This run uses the IHP SG13G2 PDK with a modified .lib file. The gates' delay, capacitance and power values were changed, so the results differ from those of the original IHP SG13G2. The other PDK files (.lef, .gds, wire RC) are unchanged.

**config.mk**
```make
export PLATFORM = ihp-sg13g2
export DESIGN_NAME = fpio_out_serializer_flat
export DESIGN_NICKNAME = d
export VERILOG_FILES = /design/src/rtl/fpio_out_serializer_pkg.sv /design/src/rtl/fpio_out_serializer_if.sv /design/src/rtl/fpio_bit_timer.sv /design/src/rtl/fpio_out_serializer.sv /design/src/flat_wrapper.sv
export SDC_FILE = /design/constraint.sdc
export NUM_CORES = 1
export LEC_CHECK = 0
export BUFFER_PORTS_ARGS = -buffer_cell sg13g2_buf_2
export CAP_MARGIN = 5
export CORE_ASPECT_RATIO = 0.8
export CORE_UTILIZATION = 45
export DETAILED_ROUTE_END_ITERATION = 8
export HOLD_SLACK_MARGIN = 0.15
export LIB_FILES = /design/modified/sg13g2_stdcell_typ_1p20V_25C.lib
export PLACE_DENSITY = 0.65
export SLEW_MARGIN = 25
export SYNTH_ARGS = -nofsm -noshare
export SYNTH_HDL_FRONTEND = slang
export SYNTH_SLANG_ARGS = --single-unit
```
**constraint.sdc**
```tcl
create_clock -name clock -period 2.55 [get_ports clock]
set_clock_uncertainty 0.15 [all_clocks]
set_input_delay 0.1275 -clock clock [delete_from_list [all_inputs] [get_ports clock]]
set_output_delay 0.1275 -clock clock [all_outputs]
set_load 0.01 [all_outputs]
```
**src/rtl/fpio_out_serializer_pkg.sv**
```systemverilog
// Shared types and helpers for the FPIO output serializer.
package fpio_out_serializer_pkg;

  typedef enum logic [0:0] {
    StIdle,
    StShift
  } state_e;

  // Width of a counter that indexes every bit of a data word.
  function automatic int unsigned bit_cnt_width(int unsigned data_width);
    return (data_width < 2) ? 1 : $clog2(data_width);
  endfunction

endpackage

```
**src/rtl/fpio_out_serializer_if.sv**
```systemverilog
// FPIO FIFO output handshake: the server presents words, the client pulls them.
interface fpio_fifo_if #(
  parameter int unsigned FIFO_BITS  = 4,
  parameter int unsigned DATA_WIDTH = 32
) ();

  logic [FIFO_BITS:0]    avail;
  logic [DATA_WIDTH-1:0] data;
  logic                  data_ack;
  logic                  data_en;

  modport fifo_out_client (
    input  avail,
    input  data,
    input  data_ack,
    output data_en
  );

  modport fifo_out_server (
    output avail,
    output data,
    output data_ack,
    input  data_en
  );

endinterface

```
**src/rtl/fpio_bit_timer.sv**
```systemverilog
// Bit-period down-counter: marks the first and last clock of each serial bit.
module fpio_bit_timer #(
  parameter int unsigned DIV_WIDTH = 16
) (
  input  logic                 clock,
  input  logic                 reset,
  input  logic                 start,
  input  logic                 run,
  input  logic [DIV_WIDTH-1:0] clkdiv,
  output logic                 bit_stb,
  output logic                 bit_end
);

  logic [DIV_WIDTH-1:0] cnt_q;
  logic [DIV_WIDTH-1:0] div_q;

  // start wins over run so a back-to-back word load restarts the period cleanly.
  always_ff @(posedge clock) begin
    if (reset) begin
      cnt_q <= '0;
      div_q <= '0;
    end else if (start) begin
      cnt_q <= '0;
      div_q <= clkdiv;
    end else if (run) begin
      cnt_q <= bit_end ? '0 : cnt_q + DIV_WIDTH'(1);
    end
  end

  always_comb begin
    bit_stb = run && (cnt_q == '0);
    bit_end = run && (cnt_q == div_q);
  end

endmodule

```
**src/rtl/fpio_out_serializer.sv**
```systemverilog
// Pulls words from an FPIO output FIFO and shifts them out on one pin,
// prefetching into a holding register so consecutive words stream gap-free.
module fpio_out_serializer
  import fpio_out_serializer_pkg::*;
#(
  parameter int unsigned FIFO_BITS  = 4,
  parameter int unsigned DATA_WIDTH = 32,
  parameter int unsigned DIV_WIDTH  = 16
) (
  input  logic                 clock,
  input  logic                 reset,
  fpio_fifo_if.fifo_out_client fifo,
  input  logic                 enable,
  input  logic [DIV_WIDTH-1:0] clkdiv,
  input  logic                 lsb_first,
  input  logic                 underrun_clr,
  output logic                 sdo,
  output logic                 sdo_valid,
  output logic                 bit_stb,
  output logic                 busy,
  output logic                 underrun
);

  localparam int unsigned    CntW    = bit_cnt_width(DATA_WIDTH);
  localparam logic [CntW-1:0] LastBit = CntW'(DATA_WIDTH - 1);

  state_e                state_q, state_d;
  logic [DATA_WIDTH-1:0] hold_q;
  logic                  hold_valid_q;
  logic [DATA_WIDTH-1:0] shreg_q;
  logic                  lsb_q;
  logic [CntW-1:0]       bit_cnt_q;
  logic                  data_en_q;
  logic                  underrun_q;

  logic [FIFO_BITS:0]    avail;
  logic                  shifting;
  logic                  load;
  logic                  word_end;
  logic                  underrun_set;
  logic                  bit_end;

  assign avail        = fifo.avail;
  assign fifo.data_en = data_en_q;
  assign shifting     = (state_q == StShift);

  fpio_bit_timer #(
    .DIV_WIDTH(DIV_WIDTH)
  ) u_bit_timer (
    .clock  (clock),
    .reset  (reset),
    .start  (load),
    .run    (shifting),
    .clkdiv (clkdiv),
    .bit_stb(bit_stb),
    .bit_end(bit_end)
  );

  always_comb begin
    state_d  = state_q;
    load     = 1'b0;
    word_end = 1'b0;
    unique case (state_q)
      StIdle: begin
        if (hold_valid_q && enable) begin
          load    = 1'b1;
          state_d = StShift;
        end
      end
      StShift: begin
        if (bit_end && (bit_cnt_q == LastBit)) begin
          word_end = 1'b1;
          if (hold_valid_q && enable) begin
            load = 1'b1;
          end else begin
            state_d = StIdle;
          end
        end
      end
      default: state_d = StIdle;
    endcase
    underrun_set = word_end && enable && !hold_valid_q;
  end

  always_ff @(posedge clock) begin
    if (reset) begin
      state_q      <= StIdle;
      hold_q       <= '0;
      hold_valid_q <= 1'b0;
      shreg_q      <= '0;
      lsb_q        <= 1'b0;
      bit_cnt_q    <= '0;
      data_en_q    <= 1'b0;
      underrun_q   <= 1'b0;
    end else begin
      state_q <= state_d;

      // A fetch is only issued into an empty holding register, so capture and
      // load never collide on the same edge.
      if (load) begin
        hold_valid_q <= 1'b0;
      end
      if (data_en_q) begin
        if (fifo.data_ack) begin
          data_en_q    <= 1'b0;
          hold_q       <= fifo.data;
          hold_valid_q <= 1'b1;
        end
      end else if (enable && (avail != '0) && !hold_valid_q) begin
        data_en_q <= 1'b1;
      end

      if (load) begin
        shreg_q   <= hold_q;
        lsb_q     <= lsb_first;
        bit_cnt_q <= '0;
      end else if (bit_end && (bit_cnt_q != LastBit)) begin
        bit_cnt_q <= bit_cnt_q + CntW'(1);
        shreg_q   <= lsb_q ? (shreg_q >> 1) : (shreg_q << 1);
      end

      if (underrun_set) begin
        underrun_q <= 1'b1;
      end else if (underrun_clr) begin
        underrun_q <= 1'b0;
      end
    end
  end

  always_comb begin
    sdo = 1'b0;
    if (shifting) begin
      sdo = lsb_q ? shreg_q[0] : shreg_q[DATA_WIDTH-1];
    end
    sdo_valid = shifting;
    busy      = shifting || hold_valid_q || data_en_q;
    underrun  = underrun_q;
  end

endmodule
```
**src/flat_wrapper.sv**
```systemverilog
// flat-port wrapper written by rule: the top's interface ports become plain ports
module fpio_out_serializer_flat import fpio_out_serializer_pkg::*;
#(
  parameter int unsigned FIFO_BITS  = 4,
  parameter int unsigned DATA_WIDTH = 32,
  parameter int unsigned DIV_WIDTH  = 16
)
  (clock, reset, enable, clkdiv, lsb_first, underrun_clr, sdo, sdo_valid, bit_stb, busy, underrun, fifo_avail, fifo_data, fifo_data_ack, fifo_data_en);
  fpio_fifo_if #(.FIFO_BITS(FIFO_BITS), .DATA_WIDTH(DATA_WIDTH)) fifo_i ();
  input  logic clock;
  input  logic reset;
  input  logic enable;
  input  logic [DIV_WIDTH-1:0] clkdiv;
  input  logic lsb_first;
  input  logic underrun_clr;
  output logic sdo;
  output logic sdo_valid;
  output logic bit_stb;
  output logic busy;
  output logic underrun;
  input wire logic [$bits(fifo_i.avail)-1:0] fifo_avail;
  input wire logic [$bits(fifo_i.data)-1:0] fifo_data;
  input wire logic [$bits(fifo_i.data_ack)-1:0] fifo_data_ack;
  output wire logic [$bits(fifo_i.data_en)-1:0] fifo_data_en;
  assign fifo_i.avail = fifo_avail;
  assign fifo_i.data = fifo_data;
  assign fifo_i.data_ack = fifo_data_ack;
  assign fifo_data_en = fifo_i.data_en;
  fpio_out_serializer #(.FIFO_BITS(FIFO_BITS), .DATA_WIDTH(DATA_WIDTH), .DIV_WIDTH(DIV_WIDTH)) u_core (.clock(clock), .reset(reset), .fifo(fifo_i), .enable(enable), .clkdiv(clkdiv), .lsb_first(lsb_first), .underrun_clr(underrun_clr), .sdo(sdo), .sdo_valid(sdo_valid), .bit_stb(bit_stb), .busy(busy), .underrun(underrun));
endmodule
```
**ihp-sg13g2_excerpts/config.mk**
```make
# Some lines of ihp-sg13g2/config.mk
# The design's config.mk overrides what is set with ?=.
export DONT_USE_CELLS += \
sg13g2_lgcp_1 \
sg13g2_sighold \
sg13g2_slgcp_1 \
sg13g2_dfrbp_2
export CORE_MARGIN ?= 17.5
export PLACE_DENSITY ?= 0.65
export MIN_ROUTING_LAYER    ?= Metal2
export MAX_ROUTING_LAYER    ?= Metal5
```
**ihp-sg13g2_excerpts/tech.lef**
```lef
# Some lines of ihp-sg13g2/lef/sg13g2_tech.lef
LAYER Metal1
  TYPE ROUTING ;
  DIRECTION HORIZONTAL ;
  PITCH 0.42 ;
  WIDTH 0.16 ;
END Metal1
LAYER Metal2
  TYPE ROUTING ;
  DIRECTION VERTICAL ;
  PITCH 0.48 ;
  WIDTH 0.20 ;
END Metal2
LAYER Metal3
  TYPE ROUTING ;
  DIRECTION HORIZONTAL ;
  PITCH 0.42 ;
  WIDTH 0.20 ;
END Metal3
LAYER Metal4
  TYPE ROUTING ;
  DIRECTION VERTICAL ;
  PITCH 0.48 ;
  WIDTH 0.20 ;
END Metal4
LAYER Metal5
  TYPE ROUTING ;
  DIRECTION HORIZONTAL ;
  PITCH 0.42 ;
  WIDTH 0.20 ;
END Metal5
# Some lines of ihp-sg13g2/lef/sg13g2_stdcell.lef
SITE CoreSite
  CLASS CORE ;
  SIZE 0.48 BY 3.78 ;
END CoreSite
```
**ihp-sg13g2_excerpts/setRC.tcl**
```tcl
# Some lines of ihp-sg13g2/setRC.tcl
# kohm/um and pF/um, for estimates until the routed wires are extracted.
set_layer_rc -layer Metal2 -resistance 2.53519E-03 -capacitance 1.69121E-04
set_layer_rc -layer Metal3 -resistance 1.54329E-03 -capacitance 1.82832E-04
set_layer_rc -layer Metal4 -resistance 6.31424E-04 -capacitance 1.66454E-04
set_layer_rc -layer Metal5 -resistance 6.84051E-04 -capacitance 8.57431E-05
set_wire_rc -signal -resistance 2.07259E-03 -capacitance 1.73072E-04
set_wire_rc -clock -resistance 2.48603E-03 -capacitance 1.44812E-04
```
**ihp-sg13g2_excerpts/modified/cells.lib**
```liberty
/* Modified .lib (not the original IHP SG13G2 values) */
/* An excerpt, not the whole library; the values are the modified ones that the flow read. It holds,
   for a selection of cell families, the type with the most total area after synthesis of the first
   run. Some cells of the worst setup path after layout of the first run are included. Delay tables
   are given for some arcs of that path, cut to the rows and columns near its slews and loads. Where
   several tables fit an arc's edges, the slowest sets its delay; tables that set no delay on this
   path are left out. The other tables are samples, cut to their first index points. Other cells,
   attributes and tables are omitted. */
/* /design/modified/sg13g2_stdcell_typ_1p20V_25C.lib (modified) */
library (sg13g2_stdcell_typ_1p20V_25C) {
  delay_model : table_lookup;
  capacitive_load_unit (1,pf);
  leakage_power_unit : "1pW";
  time_unit : "1ns";
  voltage_unit : "1V";
  nom_voltage : 1.2;
  power_lut_template (POWER_7x7ds1) {
    variable_1 : input_transition_time;
    variable_2 : total_output_net_capacitance;
  }
  lu_table_template (TIMING_DELAY_7x7ds1) {
    variable_1 : input_net_transition;
    variable_2 : total_output_net_capacitance;
  }
  power_lut_template (passive_POWER_7x1ds1) {
    variable_1 : input_transition_time;
  }
  cell (sg13g2_a21o_2) {
    area : 14.5152;
    pin (X) {
      direction : "output";
      function : "((A1*A2)+B1)";
      max_capacitance : 0.6;
      timing () {
        related_pin : "A1";
        timing_sense : positive_unate;
        timing_type : combinational;
        when : "!B1";
        cell_rise (TIMING_DELAY_7x7ds1) {
          index_1 ("0.0966, 0.174, 0.3294");
          index_2 ("0.001, 0.0468");
          values ( \
            "0.124011, 0.201969", \
            "0.15128, 0.230672", \
            "0.191153, 0.274413" \
          );
        }
      }
    }
    pin (A1) {
      direction : "input";
      capacitance : 0.00260886;
    }
    pin (A2) {
      direction : "input";
      capacitance : 0.00260314;
    }
    pin (B1) {
      direction : "input";
      capacitance : 0.00247368;
    }
  }
  cell (sg13g2_a21oi_1) {
    area : 9.072;
    cell_leakage_power : 60.6728;
    pin (Y) {
      direction : "output";
      function : "!((A1*A2)+B1)";
      max_capacitance : 0.3;
      internal_power () {
        related_pin : "B1";
        rise_power (POWER_7x7ds1) {
          index_1 ("0.0186, 0.0966");
          index_2 ("0.001, 0.0234, 0.039");
          values ( \
            "0.00308669, 0.00370255, 0.00364574", \
            "0.00300488, 0.00336001, 0.00342612" \
          );
        }
      }
    }
    pin (A1) {
      direction : "input";
      capacitance : 0.00271253;
    }
    pin (A2) {
      direction : "input";
      capacitance : 0.00274454;
    }
    pin (B1) {
      direction : "input";
      capacitance : 0.00259046;
    }
  }
  cell (sg13g2_and3_1) {
    area : 12.7008;
    cell_leakage_power : 155.462;
    pin (X) {
      direction : "output";
      function : "(A*B*C)";
      max_capacitance : 0.3;
    }
    pin (A) {
      direction : "input";
      capacitance : 0.00202858;
    }
    pin (B) {
      direction : "input";
      capacitance : 0.00201153;
    }
    pin (C) {
      direction : "input";
      capacitance : 0.00201798;
    }
  }
  cell (sg13g2_and4_1) {
    area : 14.5152;
    pin (X) {
      direction : "output";
      function : "(A*B*C*D)";
      max_capacitance : 0.3;
      timing () {
        related_pin : "D";
        timing_sense : positive_unate;
        timing_type : combinational;
        cell_rise (TIMING_DELAY_7x7ds1) {
          index_1 ("0.0186, 0.0966");
          index_2 ("0.0234, 0.039");
          values ( \
            "0.238091, 0.286805", \
            "0.268407, 0.316985" \
          );
        }
      }
    }
    pin (A) {
      direction : "input";
      capacitance : 0.00189582;
    }
    pin (B) {
      direction : "input";
      capacitance : 0.00199663;
    }
    pin (C) {
      direction : "input";
      capacitance : 0.00199295;
    }
    pin (D) {
      direction : "input";
      capacitance : 0.00199932;
    }
  }
  cell (sg13g2_buf_1) {
    area : 7.2576;
    pin (X) {
      direction : "output";
      function : "A";
      max_capacitance : 0.3;
      timing () {
        related_pin : "A";
        timing_sense : positive_unate;
        timing_type : combinational;
        cell_rise (TIMING_DELAY_7x7ds1) {
          index_1 ("0.0186, 0.0966, 0.174, 0.3294");
          index_2 ("0.0234, 0.039, 0.0648");
          values ( \
            "0.0934052, 0.128702, 0.186963", \
            "0.120875, 0.156229, 0.214399", \
            "0.138331, 0.173618, 0.231886", \
            "0.16419, 0.199411, 0.257416" \
          );
        }
      }
    }
    pin (A) {
      direction : "input";
      capacitance : 0.00203705;
    }
  }
  cell (sg13g2_buf_8) {
    area : 23.5872;
    cell_leakage_power : 574.933;
    pin (X) {
      direction : "output";
      function : "A";
      max_capacitance : 2.4;
    }
    pin (A) {
      direction : "input";
      capacitance : 0.0077092;
    }
  }
  cell (sg13g2_dfrbpq_1) {
    area : 48.9888;
    cell_leakage_power : 290.994;
    pin (Q) {
      direction : "output";
      function : "IQ";
      max_capacitance : 0.3;
      timing () {
        related_pin : "CLK";
        timing_sense : non_unate;
        timing_type : rising_edge;
        cell_fall (TIMING_DELAY_7x7ds1) {
          index_1 ("0.0186, 0.0966");
          index_2 ("0.0234, 0.039");
          values ( \
            "0.144291, 0.168174", \
            "0.170329, 0.194306" \
          );
        }
      }
    }
    pin (CLK) {
      direction : "input";
      capacitance : 0.00188338;
      internal_power () {
        rise_power (passive_POWER_7x1ds1) {
          index_1 ("0.0186, 0.0966, 0.174");
          values ( \
            "0.0187796, 0.0181228, 0.0181677" \
          );
        }
      }
    }
    pin (D) {
      direction : "input";
      capacitance : 0.000965342;
    }
    pin (RESET_B) {
      direction : "input";
      capacitance : 0.00345893;
    }
    ff (IQ,IQN) {
      clear : "RESET_B'";
      clocked_on : "CLK";
      next_state : "D";
    }
  }
  cell (sg13g2_inv_1) {
    area : 5.4432;
    cell_leakage_power : 63.6332;
    pin (Y) {
      direction : "output";
      function : "!(A)";
      max_capacitance : 0.3;
      timing () {
        related_pin : "A";
        timing_sense : negative_unate;
        timing_type : combinational;
        cell_rise (TIMING_DELAY_7x7ds1) {
          index_1 ("0.0186, 0.0966");
          index_2 ("0.001, 0.0234, 0.039");
          values ( \
            "0.0248833, 0.102725, 0.155046", \
            "0.0481984, 0.154129, 0.208534" \
          );
        }
      }
    }
    pin (A) {
      direction : "input";
      capacitance : 0.00255203;
    }
  }
  cell (sg13g2_mux2_1) {
    area : 18.144;
    cell_leakage_power : 199.535;
    pin (X) {
      direction : "output";
      function : "(!S*A0)+(S*A1)";
      max_capacitance : 0.3;
      timing () {
        related_pin : "A0";
        timing_sense : positive_unate;
        timing_type : combinational;
        cell_rise (TIMING_DELAY_7x7ds1) {
          index_1 ("0.0186, 0.0966, 0.174");
          index_2 ("0.001, 0.0234, 0.039");
          values ( \
            "0.0800954, 0.151691, 0.196694", \
            "0.1161, 0.188033, 0.233133", \
            "0.1406, 0.213439, 0.258684" \
          );
        }
      }
      internal_power () {
        related_pin : "S";
        rise_power (POWER_7x7ds1) {
          index_1 ("0.0186, 0.0966, 0.174");
          index_2 ("0.001, 0.0234, 0.039");
          values ( \
            "0.0131613, 0.0137132, 0.0137531", \
            "0.0130289, 0.0135528, 0.0136374", \
            "0.0129836, 0.0134049, 0.0134942" \
          );
        }
      }
    }
    pin (A0) {
      direction : "input";
      capacitance : 0.00211322;
    }
    pin (A1) {
      direction : "input";
      capacitance : 0.0021923;
    }
    pin (S) {
      direction : "input";
      capacitance : 0.00383824;
    }
  }
  cell (sg13g2_nand2_1) {
    area : 7.2576;
    pin (Y) {
      direction : "output";
      function : "!(A*B)";
      max_capacitance : 0.3;
      timing () {
        related_pin : "B";
        timing_sense : negative_unate;
        timing_type : combinational;
        cell_fall (TIMING_DELAY_7x7ds1) {
          index_1 ("0.0186, 0.0966, 0.174, 0.3294");
          index_2 ("0.001, 0.0234");
          values ( \
            "0.0248932, 0.0910043", \
            "0.042383, 0.117193", \
            "0.0525196, 0.139415", \
            "0.0655565, 0.175786" \
          );
        }
      }
    }
    pin (A) {
      direction : "input";
      capacitance : 0.00271277;
    }
    pin (B) {
      direction : "input";
      capacitance : 0.00279943;
    }
  }
  cell (sg13g2_nand3b_1) {
    area : 12.7008;
    cell_leakage_power : 72.643;
    pin (Y) {
      direction : "output";
      function : "!(!A_N*B*C)";
      max_capacitance : 0.3;
    }
    pin (A_N) {
      direction : "input";
      capacitance : 0.00208921;
    }
    pin (B) {
      direction : "input";
      capacitance : 0.0027947;
    }
    pin (C) {
      direction : "input";
      capacitance : 0.00281045;
    }
  }
  cell (sg13g2_nor2_1) {
    area : 7.2576;
    cell_leakage_power : 80.4358;
    pin (Y) {
      direction : "output";
      function : "!(A+B)";
      max_capacitance : 0.3;
    }
    pin (A) {
      direction : "input";
      capacitance : 0.00276702;
    }
    pin (B) {
      direction : "input";
      capacitance : 0.00265634;
    }
  }
  cell (sg13g2_nor4_2) {
    area : 21.7728;
    pin (Y) {
      direction : "output";
      function : "!(A+B+C+D)";
      max_capacitance : 0.6;
      timing () {
        related_pin : "B";
        timing_sense : negative_unate;
        timing_type : combinational;
        cell_rise (TIMING_DELAY_7x7ds1) {
          index_1 ("0.0186, 0.0966, 0.174");
          index_2 ("0.001, 0.0468, 0.078");
          values ( \
            "0.0723534, 0.259222, 0.384692", \
            "0.089605, 0.277377, 0.403098", \
            "0.100833, 0.291817, 0.417803" \
          );
        }
      }
    }
    pin (A) {
      direction : "input";
      capacitance : 0.00524058;
    }
    pin (B) {
      direction : "input";
      capacitance : 0.00520262;
    }
    pin (C) {
      direction : "input";
      capacitance : 0.00516157;
    }
    pin (D) {
      direction : "input";
      capacitance : 0.00503591;
    }
  }
  cell (sg13g2_o21ai_1) {
    area : 9.072;
    cell_leakage_power : 102.578;
    pin (Y) {
      direction : "output";
      function : "!((A1+A2)*B1)";
      max_capacitance : 0.3;
      timing () {
        related_pin : "A1";
        timing_sense : negative_unate;
        timing_type : combinational;
        cell_rise (TIMING_DELAY_7x7ds1) {
          index_1 ("0.0186, 0.0966");
          index_2 ("0.001, 0.0234");
          values ( \
            "0.0842203, 0.28177", \
            "0.120139, 0.3226" \
          );
        }
      }
    }
    pin (A1) {
      direction : "input";
      capacitance : 0.00256238;
    }
    pin (A2) {
      direction : "input";
      capacitance : 0.00253886;
    }
    pin (B1) {
      direction : "input";
      capacitance : 0.00243932;
    }
  }
  cell (sg13g2_or3_1) {
    area : 12.7008;
    cell_leakage_power : 106.073;
    pin (X) {
      direction : "output";
      function : "(A+B+C)";
      max_capacitance : 0.3;
      timing () {
        related_pin : "A";
        timing_sense : positive_unate;
        timing_type : combinational;
        cell_rise (TIMING_DELAY_7x7ds1) {
          index_1 ("0.0186, 0.0966, 0.174");
          index_2 ("0.001, 0.0234, 0.039");
          values ( \
            "0.0432528, 0.088572, 0.117858", \
            "0.0706461, 0.11623, 0.145488", \
            "0.0892701, 0.135585, 0.164819" \
          );
        }
      }
    }
    pin (A) {
      direction : "input";
      capacitance : 0.00191973;
    }
    pin (B) {
      direction : "input";
      capacitance : 0.00187045;
    }
    pin (C) {
      direction : "input";
      capacitance : 0.00177828;
    }
  }
  cell (sg13g2_tiehi) {
    area : 7.2576;
    cell_leakage_power : 30.1944;
    pin (L_HI) {
      direction : "output";
      function : "1";
    }
  }
  cell (sg13g2_xor2_1) {
    area : 14.5152;
    cell_leakage_power : 188.513;
    pin (X) {
      direction : "output";
      function : "(A^B)";
      max_capacitance : 0.3;
      timing () {
        related_pin : "B";
        timing_sense : positive_unate;
        timing_type : combinational;
        when : "!A";
        cell_fall (TIMING_DELAY_7x7ds1) {
          index_1 ("0.0186, 0.0966");
          index_2 ("0.001, 0.0234, 0.039");
          values ( \
            "0.063962, 0.112082, 0.139883", \
            "0.0886206, 0.137882, 0.165921" \
          );
        }
      }
    }
    pin (A) {
      direction : "input";
      capacitance : 0.00379188;
    }
    pin (B) {
      direction : "input";
      capacitance : 0.0033895;
    }
  }
}
```
The following results are with the modified .lib, not the original.
The excerpt's cells in the synthesized netlist of the first run
{ "synth_cell_usage": {"columns": ["lib_cell", "count", "area_um2"], "rows": [
  ["dfrbpq_1", 106, 5192.8],
  ["mux2_1", 30, 544.3],
  ["a21oi_1", 54, 489.9],
  ["nand3b_1", 31, 393.7],
  ["and3_1", 29, 368.3],
  ["o21ai_1", 34, 308.4],
  ["xor2_1", 19, 275.8],
  ["nand2_1", 30, 217.7],
  ["buf_8", 9, 212.3],
  ["inv_1", 35, 190.5],
  ["nor2_1", 24, 174.2],
  ["buf_1", 18, 130.6],
  ["and4_1", 4, 58.1],
  ["or3_1", 2, 25.4],
  ["nor4_2", 1, 21.8],
  ["a21o_2", 1, 14.5],
  ["tiehi", 1, 7.3],
  ["types not in the excerpt (15)", 134, 1511.9],
  ["total", 562, 10137.5]
]} }

Slew, load and delay along the final worst setup path of the first run
With extracted wires. A load is pins plus wire; the timer also models wire resistance, so a delay can differ from the table's value at that load.
{ "layout_launch": {"path_type": "reg-to-reg", "launch_clk_at_ns": 0.2186} }
{ "layout_path_arcs": {"columns": ["lib_cell", "arc", "edge_in_out", "wire_delay_in_ns", "in_slew_ns", "load_cap_pF", "cell_delay_ns"], "rows": [
  ["dfrbpq_1", "CLK -> Q", "rise -> fall", 0.0000, 0.0204, 0.0314, 0.1568],
  ["xor2_1", "B -> X", "fall -> fall", 0.0006, 0.0701, 0.0070, 0.0933],
  ["nor4_2", "B -> Y", "fall -> rise", 0.0000, 0.0550, 0.0063, 0.1022],
  ["and4_1", "D -> X", "rise -> rise", 0.0001, 0.0789, 0.0337, 0.2933],
  ["a21o_2", "A1 -> X", "rise -> rise", 0.0007, 0.1635, 0.0084, 0.1604],
  ["buf_1", "A -> X", "rise -> rise", 0.0001, 0.0389, 0.0315, 0.1186],
  ["buf_1", "A -> X", "rise -> rise", 0.0000, 0.1085, 0.0297, 0.1375],
  ["buf_1", "A -> X", "rise -> rise", 0.0003, 0.1029, 0.0295, 0.1360],
  ["buf_1", "A -> X", "rise -> rise", 0.0002, 0.1024, 0.0328, 0.1434],
  ["nand2_1", "B -> Y", "rise -> fall", 0.0002, 0.1129, 0.0070, 0.0654],
  ["a21oi_1", "A1 -> Y", "fall -> rise", 0.0001, 0.0422, 0.0027, 0.0646],
  ["dlygate4sd3_1", "A -> X", "rise -> rise", 0.0000, 0.0579, 0.0026, 0.3006]
]} }
{ "layout_capture": {"arrival_time_ns": 1.9931, "required_ns": 2.5394, "setup_slack_ns": 0.5463} }

The following results are with the modified .lib, not the original.
==> out/summary.md, run 1 <==
## Final layout
* **total number of nets in the final design** 996
* **design area** 15000 um2
* **commonest non-fill, non-tap cell in the layout** dlygate4sd3_1
* **Antenna Diode Count** 0
* **most frequent cells in the layout** dlygate4sd3_1, dfrbpq_1, tiehi
* **area growth from synthesis to layout** 48.1%
* **ratio of cells with drive above 1 in the final layout** 0.0893
* **Fillers** 1028

## Route
* **drt first pass iters** 4
* **drt total wl** 21400 um
* **Via Count** 4936
* **number of DRC violations after detailed routing** 0
* **count of routing violations after the opening detailed-route iteration** 204
* **Avg Vias per Cell** 5.25
* **WL per Instance** 22.7 um
* **count of antenna-violating nets left after detailed routing** 0

## Floorplanning
* **area of the die** 34300 um2
* **number of tapcells** 0
* **Vert. Die Dim** 169 um
* **boundary pin count** 65
* **initial core utilization** 0.457
* **Die Span X** 203 um
* **Core Rows** 35
* **core box area** 22200 um2

## Critical path
* **Crit path arrival time** 1990 ps
* **kind of end point of the critical path** register
* **kind of start point of the critical path** register
* **maximum fanout along the worst path** 8
* **class of the most critical setup path** register to register
* **Worst Path Required** 2540 ps

## Timing
* **RSZ-0062 raised after global routing** no
* **Final Critical Period** 2000 ps
* **Rel. slew slack** 0.880
* **final hold violation count** 0
* **max-slew violations** 0
* **Setup-failing EPs final** 0
* **measured slew at the worst slew-check pin** 300 ps
* **Tcrit/Tclk final** 0.786
* **final worst slack** 546 ps
* **Max Clk Rate** 0.499 GHz
* **pins over their fanout limit** 1
* **setup TNS** 0 ps

## Yosys
* **most frequently used flop master after synthesis** dfrbpq_1
* **Warnings, synthesis** 1
* **number of distinct library cell variants in the gate-level netlist after synthesis** 32
* **leading area contributor after synthesis** dfrbpq_1
* **syn_area_per_cell** 18.0 um2
* **top cells by area in the synthesized netlist** dfrbpq_1, mux2_1, a21oi_1
* **post-synthesis cell area** 10100 um2
* **part of the Yosys area used for sequential elements** 0.512
* **FF+latch count, synth** 106
* **area share of the largest cell type after synthesis** 0.512
* **cell count after synthesis** 562

## Clocking
* **clock root buffer** buf_8
* **Clock Pin Slew Worst Setup and Hold Paths** 20 ps
* **H-tree lvl count** 4
* **source-to-sink clock delay at the later pin of the worst-skew pair** 220 ps
* **deepest clock path buffer count** 2
* **number of buffers created by CTS** 17
* **CTS tree** built
* **number of clock sinks** 106

## Run status
* **run status** complete, but fails checks
* **failing checks** fanout limit

## Global routing
* **first-pass GRT wire length** 33300 um
* **initial antenna violation count** 0
* **pin count of the biggest net entering global routing** 17
* **sum of overflow across all layers after global routing** 0
* **global router's overall resource usage** 0.0828
* **number of global-route vias before repair** 5200

## Pwr
* **Design Power** 0.00597 W
* **Cell Pwr Density** 397 nW/um2
* **worst IR drop on VDD** 0.00960 V
* **static leakage power** 349 nW

## Place
* **Setup WS pre-CTS** 888 ps
* **Port Buf Inserts** 64
* **final estimated routing congestion in global placement** 0.518
* **placed standard-cell area** 11200 um2
* **Detail Placement HPWL** 14200 um

## Flow run
* **Max Cap Violations** 0

## Hold path
* **Hold WC Path Type** register to register

## metal layers
layer / vias up / part of all wire / routed length (um) / GRT usage
Metal5: - / 0 / 0 / 0
Metal4: 0 / 0.025 / 536 / 0
Metal3: 70 / 0.43 / 9190 / 0.132
Metal2: 2189 / 0.55 / 11700 / 0.208
Metal1: 2677 / - / - / -
## worst paths after layout
kind | startpoint | to | slack (ps) | cells past startpoint
setup / recovery | u_core.u_bit_timer.cnt_q[10]$_SDFFE_PP0P_ | u_core.u_bit_timer.div_q[14]$_SDFFE_PP0P_ | 550 | 11
hold / removal | u_core.u_bit_timer.cnt_q[13]$_SDFFE_PP0P_ | u_core.u_bit_timer.cnt_q[14]$_SDFFE_PP0P_ | 110 | 3
setup reg to reg | u_core.u_bit_timer.cnt_q[10]$_SDFFE_PP0P_ | u_core.u_bit_timer.div_q[14]$_SDFFE_PP0P_ | 550 | 11
hold reg to reg | u_core.u_bit_timer.cnt_q[13]$_SDFFE_PP0P_ | u_core.u_bit_timer.cnt_q[14]$_SDFFE_PP0P_ | 110 | 3
## flip-flops by register name, indices dropped and copies added (netlist names)
register / flops
u_core.fifo.data_en: 1
u_core.u_bit_timer.cnt_q: 16
u_core.u_bit_timer.div_q: 16
u_core.hold_q: 32
u_core.sdo_valid: 1
u_core.underrun: 1
u_core.shreg_q: 32
u_core.lsb_q: 1
u_core.bit_cnt_q: 5
u_core.hold_valid_q: 1
## area by class of cell
type                    instances  area (um2)  share of cell area
clock buffers                  23         793              0.0528
tie cells                     106         769              0.0512
inverters                      35         191              0.0127
flip-flops and latches        106        5190               0.346
repair buffers                300        3980               0.265
multi-input cells             371        4090               0.272
## metrics by stage
stage               cells  hold slack, ps   util
floorplan             667            45.1      -
global placement      732            56.9  0.505
finish                941             114  0.677
CTS                   908            88.2  0.653
detailed placement    732            61.1  0.505
global route          941             148  0.677
## what timing repair did
action,in CTS,in global routing
setup buffers,0,0
endpoints found under the hold margin,106,28
resized for setup,0,0
hold buffers,153,33
## critical path, cell delays in order, from the launching register on
cell and delay [ps]:
dfrbpq_1 160, xor2_1 90, nor4_2 100, and4_1 290, a21o_2 160, buf_1 120, buf_1 140, buf_1 140
buf_1 140, nand2_1 70, a21oi_1 60, dlygate4sd3_1 300
## power by group
part,internal (W),switching [W],total (W)
Sequential,0.00392,0.0000145,0.00393
Combinational,0.000243,0.000128,0.000371
Clock,0.00125,0.000411,0.00167
## synth_stat cells, types with 2 or more instances
cell type,instances
a21oi_1,54
a22oi_1,35
and2_1,5
and3_1,29
and4_1,4
buf_1,18
buf_16,3
buf_2,17
buf_4,2
buf_8,9
dfrbpq_1,106
inv_1,35
mux2_1,30
nand2_1,30
nand2b_1,22
nand3_1,7
nand3b_1,31
nand4_1,6
nor2_1,24
nor2b_1,7
nor3_1,6
nor4_1,6
o21ai_1,34
or3_1,2
xnor2_1,15
xor2_1,19
## kinds of logic (layout without fill, tap and decap cells)
logic type / Yosys count / count (layout) / synth area share
AND/OR/NAND/NOR: 182 / 182 / 0.182
AO/OA/AOI/OAI: 125 / 125 / 0.119
flip-flops: 106 / 106 / 0.512
buffers and inverters: 84 / 358 / 0.0841
XOR/XNOR: 34 / 34 / 0.0487
multiplexers: 30 / 30 / 0.0537
other: 1 / 106 / 0.000716
Power figures use the tool's default switching activity.
==> run 2, diff against run 1 <==
- clock period: 2.55 -> 1.9 ns (I/O delays scaled with it)
The following results are with the modified .lib, not the original.
==> out/summary.md, run 2 (synthesis gave the netlist of run 1 again) <==
## Timing
* **final hold violation count** 0, unchanged
* **Tcrit/Tclk final** 0.920, +0.134
* **Max Clk Rate** 0.572 GHz, +15%
* **max-slew violations** 0, unchanged
* **Final Critical Period** 1750 ps, -255 ps
* **measured slew at the worst slew-check pin** 465 ps, +165 ps
* **setup TNS** 0 ps, unchanged
* **RSZ-0062 raised after global routing** no
* **Setup-failing EPs final** 0, unchanged
* **pins over their fanout limit** 1, unchanged
* **Rel. slew slack** 0.814, -0.0659

## Global routing
* **number of global-route vias before repair** 5229, +0.56%
* **pin count of the biggest net entering global routing** 17, unchanged
* **initial antenna violation count** 0, unchanged
* **sum of overflow across all layers after global routing** 0, unchanged
* **global router's overall resource usage** 0.0828, about the same
* **first-pass GRT wire length** 33300 um, about the same

## Pwr
* **Cell Pwr Density** 527 nW/um2, +33%
* **Design Power** 0.00804 W, +35%
* **static leakage power** 343 nW, -1.8%
* **worst IR drop on VDD** 0.00764 V, -20%

## Critical path
* **endpoint of the worst register-to-register path** u_core.shreg_q[3]$_SDFFE_PP0P_
* **cell mode on critical path** buf_1
* **first element of the critical path** u_core.u_bit_timer.cnt_q[10]$_SDFFE_PP0P_
* **worst-path cell with the longest stage delay** dlygate4sd3_1
* **kind of end point of the critical path** register
* **worst path cell trace** xor2_1, nor4_2, and4_2, buf_1, buf_1, buf_1, and3_1, a21oi_1, o21ai_1, dlygate4sd3_1
* **kind of start point of the critical path** register
* **Worst Path Required** 1890 ps, -650 ps
* **maximum fanout along the worst path** 8, unchanged
* **worst reg-to-reg setup slack** 150 ps, -390 ps
* **worst reg2reg path startpoint** u_core.u_bit_timer.cnt_q[10]$_SDFFE_PP0P_
* **Crit path arrival time** 1740 ps, -250 ps
* **delay of the slowest critical-path stage** 330 ps, +30 ps
* **R2R depth** 10, -1
* **number of buffer and inverter stages on the critical path** 4, -1
* **cell depth of the worst setup path** 10, -1
* **CP Capture Point** u_core.shreg_q[3]$_SDFFE_PP0P_
* **class of the most critical setup path** register to register
* **cell class contributing the biggest share of worst-path delay** buffers and inverters

## Hold path
* **Hold WC Path Type** register to register

## Route
* **Metal4 WL** 450 um, -16%
* **drt total wl** 21800 um, +1.8%
* **wl on Metal2** 12200 um, +4.8%
* **Via Count** 5100, +3.3%
* **number of DRC violations after detailed routing** 0, unchanged
* **count of antenna-violating nets left after detailed routing** 0, unchanged
* **Metal3 routed wirelength** 9100 um, -1.1%
* **Avg Vias per Cell** 5.33, +1.6%
* **WL per Instance** 22.7 um, about the same
* **drt first pass iters** 4, unchanged
* **top metal layer carrying routed signals** Metal4
* **count of routing violations after the opening detailed-route iteration** 190, -6.9%

## Final layout
* **total number of nets in the final design** 1012, +1.6%
* **ratio of cells with drive above 1 in the final layout** 0.0961, +0.00687
* **most frequent cells in the layout** dlygate4sd3_1, dfrbpq_1, tiehi
* **area growth from synthesis to layout** 50.6%
* **Antenna Diode Count** 0, unchanged
* **commonest non-fill, non-tap cell in the layout** dlygate4sd3_1
* **Largest regs** u_core.hold_q x32, u_core.shreg_q x32
* **design area** 15300 um2, +1.7%
* **utilization of the core after routing** 0.689, +0.0115

## Floorplanning
* **Core Rows** 35, unchanged
* **number of tapcells** 0, unchanged
* **area of the die** 34300 um2, unchanged
* **core box area** 22200 um2, unchanged
* **initial core utilization** 0.457, unchanged
* **boundary pin count** 65, unchanged
* **Die Span X** 203 um, unchanged
* **Vert. Die Dim** 169 um, unchanged

## Place
* **final estimated routing congestion in global placement** 0.522, +0.79%
* **placed standard-cell area** 11200 um2, +0.18%
* **Detail Placement HPWL** 13700 um, -3.6%
* **Port Buf Inserts** 64, unchanged

## Clocking
* **clock root buffer** buf_8
* **number of clock sinks** 106, unchanged
* **H-tree lvl count** 4, unchanged
* **source-to-sink clock delay at the later pin of the worst-skew pair** 220 ps, about the same
* **Clock Pin Slew Worst Setup and Hold Paths** 20 ps, about the same
* **deepest clock path buffer count** 2, unchanged
* **CTS tree** built
* **number of buffers created by CTS** 17, unchanged

## Flow run
* **Max Cap Violations** 0, unchanged

## Run status
* **failing checks** fanout limit
* **run status** complete, but fails checks

[run 2: cell types whose count changed in the layout (fill, tap and decap cells not counted), sizes merged]
| cell | delta |
|---|---|
| buf | +3 |
| dlygate4sd3 | +13 |
[run 2: worst min-delay path, stage by stage (launching register included)]
cell and delay [ps]:
dfrbpq_1 160, xnor2_1 70, nor2_1 20
[run 2: cell type report]
class,count,area [um2]
Tie cell,106,769
Timing Repair Buffer,316,4230
Multi-Input combinational cell,371,4090
Clock buffer,23,793
Fill cell,1043,6900
Inverter,35,191
Sequential cell,106,5190
[run 2: how the worst min path moves through the flow]
stage                                              from                                       end  slack (ps)  cells past startpoint
4_1_cts                   u_core.hold_q[3]$_SDFFE_PP0P_            u_core.shreg_q[3]$_SDFFE_PP0P_          80                      2
3_3_place_gp           u_core.bit_cnt_q[3]$_SDFFE_PP0P_          u_core.bit_cnt_q[3]$_SDFFE_PP0P_          50                      2
2_1_floorplan                                 clkdiv[0]  u_core.u_bit_timer.div_q[0]$_SDFFE_PP0P_          30                      2
3_5_place_dp             u_core.hold_q[12]$_SDFFE_PP0P_           u_core.shreg_q[12]$_SDFFE_PP0P_          60                      2
5_1_grt                 u_core.shreg_q[22]$_SDFFE_PP0P_           u_core.shreg_q[22]$_SDFFE_PP0P_         150                      2
6_report       u_core.u_bit_timer.cnt_q[3]$_SDFFE_PP0P_  u_core.u_bit_timer.cnt_q[3]$_SDFFE_PP0P_         120                      2
[run 2: timing repair]
action,CTS,global route
hold endpoints to repair,105,35
setup endpoints to repair,0,17
hold buffers,152,47
gates resized for setup,0,4
setup buffers,0,2
[run 2: per-stage QoR]
step | cells | hold slack, ps | worst slack, ps
after floorplan | 667 | 25.5 | 687
after global placement | 733 | 54.8 | 440
after detailed placement | 733 | 61.3 | 356
after CTS | 908 | 77.1 | 52.8
after global routing | 957 | 153 | 26.5
final | 957 | 125 | 152
[run 2: power breakdown]
group	switching, W	internal [W]
registers	0.0000198	0.00525
logic	0.000179	0.000354
clock network	0.000553	0.00168
[run 2: layer usage]
metal	track usage	up-vias
Metal5	0	-
Metal4	0.00278	0
Metal3	0.126	79
Metal2	0.213	2316
Metal1	-	2705
